$ cat config.mk
export PLATFORM = ihp-sg13g2
export DESIGN_NAME = iobus_timer
export DESIGN_NICKNAME = d
export VERILOG_FILES = /design/src/rtl/iobus_timer_pkg.sv /design/src/rtl/iobus_prescaler.sv /design/src/rtl/iobus_timer.sv
export SDC_FILE = /design/constraint.sdc
export NUM_CORES = 1
export LEC_CHECK = 0
export BUFFER_PORTS_ARGS = -buffer_cell sg13g2_buf_2
export CAP_MARGIN = 20
export CORE_MARGIN = 18
export CORE_UTILIZATION = 51
export DETAILED_ROUTE_END_ITERATION = 10
export HOLD_SLACK_MARGIN = 0.03
export PLACE_DENSITY_LB_ADDON = 0.2
export REMOVE_ABC_BUFFERS = 1
export SYNTH_ARGS = -nofsm -noshare
export SYNTH_HDL_FRONTEND = slang
export SYNTH_SLANG_ARGS = --single-unit
$ cat constraint.sdc
create_clock -name clk -period 1.85 [get_ports clk]
set_input_delay 0.2775 -clock clk [delete_from_list [all_inputs] [get_ports clk]]
set_output_delay 0.2775 -clock clk [all_outputs]
set_load 0.02 [all_outputs]
$ cat src/rtl/iobus_timer_pkg.sv
// Shared constants and types for the memory-mapped interval timer.
package iobus_timer_pkg;

  localparam logic [3:0] OFS_CTRL   = 4'h0;
  localparam logic [3:0] OFS_PERIOD = 4'h4;
  localparam logic [3:0] OFS_COUNT  = 4'h8;
  localparam logic [3:0] OFS_STATUS = 4'hC;

  localparam int unsigned CTRL_EN   = 0;
  localparam int unsigned CTRL_AUTO = 1;
  localparam int unsigned CTRL_IE   = 2;

  typedef enum logic {IDLE, RUN} timer_state_t;

endpackage

$ cat src/rtl/iobus_prescaler.sv
// Tick generator: one-cycle pulse every PRESCALE enabled cycles, restartable via clr.
module iobus_prescaler #(
  parameter int unsigned PRESCALE = 1
) (
  input  logic clk,
  input  logic rst,
  input  logic clr,
  input  logic en,
  output logic tick
);

  localparam logic [15:0] LAST = 16'(PRESCALE - 1);

  logic [15:0] cnt_q;

  always_ff @(posedge clk or posedge rst) begin
    if (rst) begin
      cnt_q <= '0;
    end else if (clr) begin
      cnt_q <= '0;
    end else if (en) begin
      cnt_q <= (cnt_q == LAST) ? 16'd0 : cnt_q + 16'd1;
    end
  end

  assign tick = en && (cnt_q == LAST);

endmodule

$ cat src/rtl/iobus_timer.sv
// Interval timer on the OTTER I/O bus: CTRL/PERIOD/COUNT/STATUS window with level interrupt.
module iobus_timer
  import iobus_timer_pkg::*;
#(
  parameter logic [31:0] BASE_ADDR = 32'h1100_0100,
  parameter int unsigned PRESCALE  = 1
) (
  input  logic        clk,
  input  logic        rst,
  input  logic [31:0] IOBUS_ADDR,
  input  logic [31:0] IOBUS_OUT,
  input  logic        IOBUS_WR,
  output logic [31:0] IOBUS_IN,
  output logic        INTR
);

  timer_state_t state_q;
  logic         auto_q, ie_q, pend_q, intr_q;
  logic [31:0]  period_q, count_q;

  logic       hit, tick, expire, start, running;
  logic       wr_ctrl, wr_period, wr_status;
  logic [3:0] ofs;
  logic       unused_addr;

  assign unused_addr = ^IOBUS_ADDR[1:0];

  assign hit       = IOBUS_ADDR[31:4] == BASE_ADDR[31:4];
  assign ofs       = {IOBUS_ADDR[3:2], 2'b00};
  assign wr_ctrl   = IOBUS_WR && hit && (ofs == OFS_CTRL);
  assign wr_period = IOBUS_WR && hit && (ofs == OFS_PERIOD);
  assign wr_status = IOBUS_WR && hit && (ofs == OFS_STATUS);

  assign running = state_q == RUN;
  assign expire  = running && tick && (count_q == 32'd1);
  assign start   = wr_ctrl && IOBUS_OUT[CTRL_EN] && (period_q != 32'd0);

  iobus_prescaler #(
    .PRESCALE (PRESCALE)
  ) u_prescaler (
    .clk  (clk),
    .rst  (rst),
    .clr  (start),
    .en   (running),
    .tick (tick)
  );

  always_ff @(posedge clk or posedge rst) begin
    if (rst) begin
      state_q  <= IDLE;
      auto_q   <= 1'b0;
      ie_q     <= 1'b0;
      pend_q   <= 1'b0;
      intr_q   <= 1'b0;
      period_q <= '0;
      count_q  <= '0;
    end else begin
      // Expiry set beats a simultaneous W1C clear.
      pend_q <= expire || (pend_q && !(wr_status && IOBUS_OUT[0]));
      intr_q <= pend_q && ie_q;
      if (wr_period) begin
        period_q <= IOBUS_OUT;
      end
      if (wr_ctrl) begin
        auto_q <= IOBUS_OUT[CTRL_AUTO];
        ie_q   <= IOBUS_OUT[CTRL_IE];
        if (start) begin
          state_q <= RUN;
          count_q <= period_q;
        end else begin
          state_q <= IDLE;
        end
      end else if (running && tick) begin
        if (count_q != 32'd1) begin
          count_q <= count_q - 32'd1;
        end else if (auto_q && (period_q != 32'd0)) begin
          count_q <= period_q;
        end else begin
          count_q <= '0;
          state_q <= IDLE;
        end
      end
    end
  end

  assign INTR = intr_q;

  always_comb begin
    IOBUS_IN = '0;
    if (hit) begin
      case (ofs)
        OFS_CTRL:   IOBUS_IN = {29'd0, ie_q, auto_q, running};
        OFS_PERIOD: IOBUS_IN = period_q;
        OFS_COUNT:  IOBUS_IN = count_q;
        OFS_STATUS: IOBUS_IN = {31'd0, pend_q};
        default:    IOBUS_IN = '0;
      endcase
    end
  end

endmodule

* Yosys cells after proc, flatten, opt, wreduce, memory -nomap -nowiden *
Cells that the tools add are included.

word-level totals
  flip-flop bits (word level) = 85
  output and inout port bits = 33
  word-level logic and storage cells = 56

cells by class
  add/subtract/negate cells = 2
  equality and inequality tests = 9
  multiplexer cells = 15
  reduce and logical (&&, ||, !) cells = 22

operators with widths
  kind                                                number
  2-to-1 mux 32 bit                                   6
  one-hot mux 32 bit (4 select lines)                 1
  2-to-1 mux 16 bit                                   3
  == test 32 x 1 -> 1 bit, second input constant      1
  != test 32 x 1 -> 1 bit, second input constant      1
  nonzero test 32 bit                                 1
  subtractor 32 x 1 -> 32 bit, second input constant  1
  == test 28 x 25 -> 1 bit, second input constant     1
  adder 16 x 1 -> 16 bit, second input constant       1
  logical NOT 16 bit                                  1
  logical AND 1 bit                                   13
  != test 2 bit, second input constant                3
  2-to-1 mux 1 bit                                    5
  == test 2 bit, second input constant                2
  logical NOT 4 bit                                   1
  nonzero test 2 bit                                  2
  AND reduction 3 bit                                 1
  == test 2 x 1 -> 1 bit, second input constant       1
  AND reduction 2 bit                                 1
  logical NOT 1 bit                                   1
  logical OR 1 bit                                    1

* Longest topological paths before layout *
Gate-level depths: netlist of the first run.

  depth after elaboration = 7
  gate-level depth with buffers = 9

* Modules after synthesis *
Synthesis of the first run repeated with hierarchy kept, for this count alone.

unflattened totals
  cells, all modules = 572
  area total of the unflattened synthesis = 9160.8 um^2

modules (own cells, without submodules)
  module           times used  cells each  area an instance (um^2)  sequential area each (um^2)
  iobus_timer      1           481         7643.9                   3380.2
  iobus_prescaler  1           91          1516.8                   783.8

* Worst setup path before layout of the first run *
Ideal clock, no wire load.

  kind = input to register
  start point = in IOBUS_ADDR[24]
  end point = reg count_q[12]
  setup time = 0.126 ns
  arrival = 1.335 ns
  required time = 1.724 ns
  slack = 0.388 ns
  stages = 8
  buffers on the path = 2
  path through = nor2b_1 -> nand4_1 -> nor4_1 -> buf_2 -> buf_2 -> mux2_1 -> a21oi_1 -> o21ai_1

between the ends
  word-level cells in the longest chain between the ends = 7
  elaborated cells on any way between the ends = 9
  those cells by class = eq/ne: 2; mux: 1; reduce/logical: 6

ends and longest elaborated chain
  what                               RTL line           text
  start: declaration                 iobus_timer.sv:10  input logic [31:0] IOBUS_ADDR,
  == test 28 x 25 -> 1 bit *         iobus_timer.sv:28  assign hit = IOBUS_ADDR[31:4] == BASE_ADDR[31:4];
  logical AND 1 bit * (2 in series)  iobus_timer.sv:30  assign wr_ctrl = IOBUS_WR && hit && (ofs == OFS_CTRL);
  logical AND 1 bit (2 in series)    iobus_timer.sv:36  assign start = wr_ctrl && IOBUS_OUT[CTRL_EN] && (period_q != 32'd0);
  != test 2 bit (no line)            --
  AND reduction 2 bit (no line)      --
  end signal: assignment             iobus_timer.sv:69  count_q <= period_q;
  end signal: assignment             iobus_timer.sv:75  count_q <= count_q - 32'd1;
  end signal: assignment             iobus_timer.sv:77  count_q <= period_q;
  end: declaration                   iobus_timer.sv:19  logic [31:0] period_q, count_q;

Mark *: on every way between the ends. The rest lies on a longest branch, timed or not.
A chain may end at the register's enable or synchronous reset.

* Worst setup path in the final report of the first run *
  start point = in IOBUS_ADDR[24]
  end point = out IOBUS_IN[8]

between the ends
  word-level cells in the longest chain between the ends = 2

ends and longest elaborated chain
  what                      RTL line           text
  == test 28 x 25 -> 1 bit  iobus_timer.sv:28
  2-to-1 mux 32 bit         iobus_timer.sv:90  if (hit) begin
  end: declaration          iobus_timer.sv:13  output logic [31:0] IOBUS_IN,

No other way between the ends.

==> impl_metrics.json, run 1 <==
{
  "endpoint_kind": "output port",
  "failed_checks": "max-fanout violations",
  "clockPowerShare_pct": 31.7,
  "crit_fanout": 8,
  "hold_viol": 0,
  "h-tree-depth": 4,
  "setup_violations": 0,
  "whs_ns": 0.121,
  "die_area_mm2": 0.0288,
  "routedWlPerCell_um": 27.7,
  "cts_tree": "built",
  "place_congestion": 0.513,
  "ir_drop_uv": 8220,
  "power_density_mw_per_mm2": 343,
  "numCtsBuffers": 17,
  "critPathKind": "in2out",
  "synth_area_leader_cell": "dfrbpq_1",
  "first_pass_iters": 4,
  "place_area_mm2": 0.0104,
  "final_common_cell": "buf_2",
  "synthToLayoutAreaGrowth_pct": 19.0,
  "io_pins": 100,
  "post_cts_resized": 0,
  "antenna_cells": 0,
  "antenna_found_initial": 0,
  "synth_warnings": 1,
  "num_tap_cells": 0,
  "pwr-share-seq_pct": 65.3,
  "finalNetCount": 775,
  "most-common-layout-cells": "buf_2, nor2_1, dfrbpq_1, o21ai_1, mux2_1",
  "max_slew_margin_pct": 84.3,
  "drv_fanout": 1,
  "critPathRequiredTime_ns": 1.57,
  "finalCritPeriodShare_pct": 90.8,
  "maxCapViolCount": 0,
  "pwr-share-comb_pct": 3.0,
  "clk_pin_slew_worst_paths_ns": 0.03,
  "synth_ff_type": "dfrbpq_1",
  "cts_hold_buffers": 0,
  "portBuffers": 97,
  "grtUsageTotal_pct": 9.39,
  "syn_area_per_cell_um2": 16.6,
  "clock_path_buffers": 2,
  "slew_viol_final": 0,
  "vias_per_cell": 6.54,
  "fin_crit_ns": 1.68,
  "setup_tns_ns": 0,
  "die_h_um": 170,
  "ys_seq_area_share_pct": 45.7,
  "clk_latency_ns": 0.34,
  "drive_gt1_share_pct": 19.9,
  "fin_cells": 717,
  "rsz0062_at_grt": "false",
  "p_int_mw": 3.15,
  "switching_share_pct": 15.3,
  "worstPathArrival_ns": 1.40,
  "p_total_mw": 3.71,
  "vias": 4686,
  "hp-class": "in2reg",
  "synth_cells": 550,
  "hpwl_mm": 15.6,
  "route.detailed.drc": 0,
  "stdcell_area_mm2": 0.0108,
  "max_freq_mhz": 595,
  "synth_seq_cells": 85,
  "rows": 35,
  "post_synth_num_cell_types": 32,
  "cts_root_buffer": "buf_4",
  "grt_max_degree": 17,
  "clock_sinks": 85,
  "drt-initial-drc-count": 295,
  "core_mm2": 0.0176,
  "clock-skew-final_ns": 0.00769,
  "grt_pass1_vias": 4775,
  "p_leak_nw": 490,
  "yosysTopAreaCellShare_pct": 45.7,
  "status": "complete, but fails checks",
  "die_x_um": 170,
  "netlist_area_mm2": 0.00910,
  "power_switching_mw": 0.566,
  "postCtsSetupBuffers": 0,
  "dpl.cell_count": 689,
  "wl_mm": 19.9,
  "grt-ovfl-total": 0,
  "worst_pin_slew_ns": 0.393,
  "cp-start-kind": "input port",
  "start_util_pct": 51.8,
  "grt_pass1_wl_mm": 31.2,
  "synthTopCellsByArea": "dfrbpq_1, mux2_1, nor2_1",
  "antenna_left": 0
}
==> metal layers <==
metal	up-vias	wire, um	track usage (%)
Metal5	-	17	0
Metal4	2	784	0.223
Metal3	150	8830	14.5
Metal2	2136	10200	23.9
Metal1	2398	-	-
==> cell type report <==
| type | count | area (um2) |
|---|---|---|
| Clock buffer | 17 | 392 |
| Clock inverter | 11 | 59.9 |
| Fill cell | 932 | 6760 |
| Inverter | 8 | 43.5 |
| Multi-Input combinational cell | 419 | 4560 |
| Sequential cell | 85 | 4160 |
| Timing Repair Buffer | 177 | 1610 |
==> worst max-delay path, cell delays in order <==
cell,delay (ns)
buf_2,0.05
nor2b_1,0.09
nand4_1,0.25
or3_1,0.26
buf_4,0.13
buf_2,0.13
nor2_1,0.08
buf_2,0.11
==> cells in the mapped netlist, types with 2 or more instances <==
master / n
a21o_1: 3
a21oi_1: 35
a22oi_1: 33
and2_1: 6
and3_1: 2
and4_1: 3
buf_1: 19
buf_2: 15
buf_4: 3
dfrbpq_1: 85
inv_1: 8
mux2_1: 63
nand2_1: 18
nand2b_1: 2
nand3_1: 10
nand3b_1: 2
nand4_1: 8
nor2_1: 93
nor2b_1: 5
nor3_1: 12
nor4_1: 28
nor4_2: 7
o21ai_1: 66
or2_1: 3
xnor2_1: 6
xor2_1: 9
==> power groups by stage <==
| stage | logic (mW) | registers [mW] | clock network [mW] |
|---|---|---|---|
| floorplan | 0.0338 | 2.46 | 0 |
| global route | 0.122 | 2.42 | 1.26 |
| CTS | 0.113 | 2.42 | 1.19 |
| finish | 0.113 | 2.42 | 1.18 |
| global placement | 0.109 | 2.45 | 0 |
| detailed placement | 0.112 | 2.45 | 0 |
==> cells by family after synthesis <==
logic type      share of synthesized area, %
compound gates                          14.4
xor+xnor                                2.39
buf+inv                                 4.23
flops                                   45.7
mux                                     13.0
simple gates                            20.2
==> state kept, by name, indices dropped and copies added (netlist names) <==
register,count
running,1
pend_q,1
ie_q,1
auto_q,1
u_prescaler.cnt_q,16
period_q,32
INTR,1
count_q,32
==> per-stage QoR <==
stage / utilization [%] / setup slack [ns]
2_1_floorplan: - / -2.68
3_3_place_gp: 59.0 / 0.131
3_5_place_dp: 59.0 / 0.0856
4_1_cts: 61.6 / 0.175
5_1_grt: 61.6 / 0.0394
6_report: 61.6 / 0.170
==> final timing paths <==
check	startpoint	to	slack [ns]	cells after the start
setup / recovery	IOBUS_ADDR[24]	IOBUS_IN[8]	0.17	8
min in group asynchronous	rst	period_q[7]	0.24	2
hold reg to reg	pend_q	INTR	0.30	1
setup reg to reg	count_q[2]	count_q[10]	0.22	7
hold / removal	IOBUS_OUT[1]	auto_q	0.12	3
max in group asynchronous	rst	count_q[10]	1.05	4
No activity file was read; power rests on OpenSTA's default activity.
==> run 2, diff against run 1 <==
--- a/config.mk
+++ b/config.mk
@@ -8,7 +8,7 @@
 export BUFFER_PORTS_ARGS = -buffer_cell sg13g2_buf_2
 export CAP_MARGIN = 20
 export CORE_MARGIN = 18
-export CORE_UTILIZATION = 51
+export CORE_UTILIZATION = 36
 export DETAILED_ROUTE_END_ITERATION = 10
 export HOLD_SLACK_MARGIN = 0.03
 export PLACE_DENSITY_LB_ADDON = 0.2
==> impl_metrics.json, run 2 (synthesis gave the netlist of run 1 again) <==
{
  "status": "complete, but fails checks",
  "failed_checks": "max-fanout violations",
  "worst_pin_slew_ns": 0.328,
  "fin_cells": 721,
  "setup_ws_ns": 0.177,
  "cts_root_buffer": "buf_8",
  "slew_viol_final": 0,
  "grt_pass1_vias": 4648,
  "numCtsBuffers": 17,
  "grt_max_degree": 17,
  "clock_path_buffers": 2,
  "wl_mm": 20.2,
  "io_pins": 100,
  "rows": 41,
  "first_pass_iters": 4,
  "grtUsageTotal_pct": 7.13,
  "final_common_cell": "buf_2",
  "core_mm2": 0.0245,
  "worst-r2r-cell-count": 8,
  "cts_tree": "built",
  "worstPathArrival_ns": 1.40,
  "num_tap_cells": 0,
  "max_slew_margin_pct": 86.9,
  "drv_fanout": 1,
  "maxCapViolCount": 0,
  "vias_per_cell": 6.31,
  "clock_sinks": 85,
  "cts_hold_buffers": 0,
  "nFillCells": 1487,
  "vias": 4546,
  "crit_fanout": 5,
  "antenna_cells": 0,
  "routedWlPerCell_um": 28.1,
  "antenna_found_initial": 0,
  "finalNetCount": 779,
  "post_cts_resized": 0,
  "hold_path_depth": 2,
  "drt-initial-drc-count": 190,
  "ir_drop_uv": 8760,
  "max_freq_mhz": 598,
  "postCtsSetupBuffers": 0,
  "clk_latency_ns": 0.30,
  "grt_pass1_wl_mm": 31.4,
  "setup_violations": 0,
  "rsz0062_at_grt": "false",
  "p_leak_nw": 901,
  "synthToLayoutAreaGrowth_pct": 24.0,
  "cp-start-kind": "input port",
  "largestRegisters": "count_q: 32 flops, period_q: 32 flops, u_prescaler.cnt_q: 16 flops",
  "start_util_pct": 37.1,
  "endpoint_kind": "output port",
  "dpl.cell_count": 693,
  "grt-ovfl-total": 0,
  "clk_pin_slew_worst_paths_ns": 0.03,
  "h-tree-depth": 4,
  "die_h_um": 195,
  "stdcell_area_mm2": 0.0113,
  "most-common-layout-cells": "buf_2, nor2_1, dfrbpq_1, o21ai_1, mux2_1",
  "hp-class": "in2reg",
  "portBuffers": 97,
  "fin_crit_ns": 1.67,
  "hpwl_mm": 16.0,
  "dp_slack_ns": 0.115,
  "route.detailed.drc": 0,
  "die_area_mm2": 0.0380,
  "place_area_mm2": 0.0105,
  "antenna_left": 0,
  "hold_viol": 0,
  "critPathKind": "in2out",
  "place_congestion": 0.506,
  "drive_gt1_share_pct": 21.9,
  "setup_tns_ns": 0,
  "die_x_um": 195,
  "critPathRequiredTime_ns": 1.57,
  "finalCritPeriodShare_pct": 90.4,
  "clock-skew-final_ns": 0.00425,
  "power_density_mw_per_mm2": 395
}
==> run 2: where the power goes <==
group          switching, mW  internal [mW]  total, mW
clock network          0.605           1.31       1.92
logic                 0.0614         0.0534      0.115
registers       0.0000000283           2.43       2.43
==> run 2: path summary, 6_finish.rpt <==
check,from,to,slack [ns]
hold / removal,IOBUS_OUT[14],period_q[14],0.17
min in group asynchronous,rst,INTR,0.38
setup reg to reg,count_q[18],count_q[22],0.24
hold reg to reg,ie_q,INTR,0.30
max in group asynchronous,rst,count_q[12],1.00
setup / recovery,IOBUS_ADDR[24],IOBUS_IN[25],0.18
==> run 2: area by class of cell <==
| type | count | area (um2) | area share, % |
|---|---|---|---|
| Clock inverter | 11 | 59.9 | 0.530 |
| Timing Repair Buffer | 181 | 1710 | 15.2 |
| Inverter | 8 | 43.5 | 0.386 |
| Sequential cell | 85 | 4160 | 36.9 |
| Clock buffer | 17 | 749 | 6.64 |
| Multi-Input combinational cell | 419 | 4560 | 40.4 |
==> run 2: critical path, stage by stage <==
cell     delay [ns]
buf_2          0.05
nor2b_1        0.09
nand4_1        0.23
or3_1          0.29
buf_4          0.14
buf_2          0.10
nor2_1         0.09
buf_2          0.12
==> run 2: per-layer routing <==
metal	wire (um)	part of all wire, %	global-route usage [%]
Metal2	10900	54	17.9
Metal3	8760	43	11.3
Metal4	566	2.8	0.0347
Metal5	0	0	0
==> run 2: metrics by stage <==
stage / power [mW] / utilization [%] / hold WS (ns)
floorplan: 2.49 / - / 0.264
global placement: 2.57 / 42.7 / 0.289
detailed placement: 2.57 / 42.7 / 0.280
CTS: 4.50 / 46.0 / 0.147
global route: 4.58 / 46.0 / 0.133
finish: 4.46 / 46.0 / 0.169
==> run 3, diff against run 2 <==
--- a/config.mk
+++ b/config.mk
@@ -7,6 +7,8 @@
 export LEC_CHECK = 0
 export BUFFER_PORTS_ARGS = -buffer_cell sg13g2_buf_2
 export CAP_MARGIN = 20
+export CELL_PAD_IN_SITES_DETAIL_PLACEMENT = 0
+export CELL_PAD_IN_SITES_GLOBAL_PLACEMENT = 1
 export CORE_MARGIN = 18
 export CORE_UTILIZATION = 36
 export DETAILED_ROUTE_END_ITERATION = 10
@@ -16,3 +18,4 @@
 export SYNTH_ARGS = -nofsm -noshare
 export SYNTH_HDL_FRONTEND = slang
 export SYNTH_SLANG_ARGS = --single-unit
+export TNS_END_PERCENT = 20
==> impl_metrics.json, run 3 (synthesis gave the netlist of run 1 again) <==
{
  "cts_root_buffer": "buf_8",
  "critPathRequiredTime_ns": 1.57,
  "numCtsBuffers": 17,
  "worstHoldStart": "IOBUS_OUT[1]",
  "cpMostUsedCell": "buf_2",
  "power_density_mw_per_mm2": 398,
  "core_mm2": 0.0245,
  "clock-skew-final_ns": 0.00961,
  "cp_top_family": "simple AND/OR/NAND/NOR gates",
  "slowest_stage": "nand4_1",
  "clk_latency_ns": 0.31,
  "vias_per_cell": 6.27,
  "p_int_mw": 3.79,
  "first_pass_iters": 4,
  "clock_path_buffers": 2,
  "wl_mm": 20.6,
  "hold_viol": 0,
  "clock_sinks": 85,
  "crit_chain": "buf_2 > nor2b_1 > nand4_1 > or3_1 > buf_2 > buf_1 > nor2_1 > buf_2",
  "worst_pin_slew_ns": 0.343,
  "slew_viol_final": 0,
  "rsz0062_at_grt": "false",
  "hp-class": "in2reg",
  "drt-initial-drc-count": 250,
  "grtUsageTotal_pct": 7.39,
  "pwr-share-seq_pct": 54.3,
  "pwr-share-comb_pct": 2.5,
  "finalCritPeriodShare_pct": 90.4,
  "max_slew_margin_pct": 86.3,
  "worst-r2r-setup-slack_ns": 0.23,
  "antenna_found_initial": 0,
  "cp_num_buf_inv": 4,
  "place_congestion": 0.507,
  "die_area_mm2": 0.0380,
  "routedWlPerCell_um": 28.8,
  "cts_tree": "built",
  "setup_violations": 0,
  "p_leak_nw": 896,
  "slowest_delay_ns": 0.26,
  "power_switching_mw": 0.676,
  "start_util_pct": 37.1,
  "num_tap_cells": 0,
  "vias": 4488,
  "clk_pin_slew_worst_paths_ns": 0.03,
  "cp.depth": 8,
  "grt_pass1_vias": 4779,
  "finalNetCount": 774,
  "antenna_left": 0,
  "grt-ovfl-total": 0,
  "worst-r2r-cell-count": 6,
  "p_total_mw": 4.47,
  "most-common-layout-cells": "buf_2, nor2_1, dfrbpq_1, o21ai_1, mux2_1",
  "worstPathArrival_ns": 1.39,
  "failed_checks": "max-fanout violations",
  "cp-start-kind": "input port",
  "h-tree-depth": 4,
  "drive_gt1_share_pct": 20.8,
  "crit_end": "IOBUS_IN[18]",
  "r2r-end": "count_q[27]",
  "die_x_um": 195,
  "endpoint_kind": "output port",
  "grt_pass1_wl_mm": 32.8,
  "route.detailed.drc": 0,
  "die_h_um": 195,
  "status": "complete, but fails checks",
  "fin_crit_ns": 1.67,
  "switching_share_pct": 15.1,
  "final_common_cell": "buf_2",
  "rows": 41,
  "reg2reg_from": "count_q[7]",
  "clockPowerShare_pct": 43.1,
  "critPathKind": "in2out",
  "max_freq_mhz": 598,
  "crit_fanout": 8,
  "grt_max_degree": 17,
  "largestRegisters": "count_q: 32 flops, period_q: 32 flops, u_prescaler.cnt_q: 16 flops",
  "antenna_cells": 0,
  "setup_tns_ns": 0,
  "io_pins": 100,
  "portBuffers": 97,
  "synthToLayoutAreaGrowth_pct": 23.4,
  "maxCapViolCount": 0,
  "startpoint": "IOBUS_ADDR[24]",
  "drv_fanout": 1,
  "ir_drop_uv": 6930,
  "hpwl_mm": 16.4
}
[run 3: layout make-up]
class | instances | area [um2]
Clock buffer | 17 | 749
Clock inverter | 11 | 59.9
Fill cell | 1524 | 13300
Inverter | 8 | 43.5
Multi-Input combinational cell | 419 | 4580
Sequential cell | 85 | 4160
Timing Repair Buffer | 176 | 1640
[run 3: how the worst min path moves through the flow]
stage,slack (ns),end,depth (start not counted)
2_1_floorplan,0.26,INTR,1
3_3_place_gp,0.28,INTR,1
3_5_place_dp,0.28,INTR,1
4_1_cts,0.13,auto_q,3
5_1_grt,0.11,period_q[13],2
6_report,0.16,auto_q,3
[run 3: stage by stage]
step / utilization, % / std cells / hold slack [ns] / cell area (um2) / worst slack [ns]
2_1_floorplan: - / 512 / 0.264 / 8760 / -2.68
3_5_place_dp: 42.4 / 688 / 0.283 / 10400 / 0.0578
4_1_cts: 45.7 / 716 / 0.134 / 11200 / 0.132
3_3_place_gp: 42.4 / 688 / 0.281 / 10400 / 0.114
5_1_grt: 45.8 / 716 / 0.106 / 11200 / 0.00844
6_report: 45.8 / 716 / 0.158 / 11200 / 0.178
[run 3: worst min-delay path: cells and delay by family]
kind            cells  cell delay (ns)
simple gates        1             0.04
compound gates      1             0.04
buf+inv             1             0.07
[run 3: metal layers]
layer	wire, um	track usage (%)	vias to the layer above
Metal5	0	0	-
Metal4	406	0.196	0
Metal3	9090	11.7	65
Metal2	11100	18.5	2029
Metal1	-	-	2394
[run 3: what timing repair did]
item / in CTS / in global routing
setup buffers: 0 / 0
endpoints found under the setup margin: 0 / 2
endpoints found under the hold margin: 0 / 0
resized for setup: 0 / 2
hold buffers: 0 / 0
[run 3: power groups by stage]
stage          Clock (mW)  Combinational (mW)  Sequential [mW]
6_report             1.93               0.113             2.43
3_3_place_gp            0               0.113             2.45
4_1_cts              1.96               0.115             2.43
2_1_floorplan           0              0.0338             2.46
3_5_place_dp            0               0.115             2.45
5_1_grt              2.04               0.125             2.43
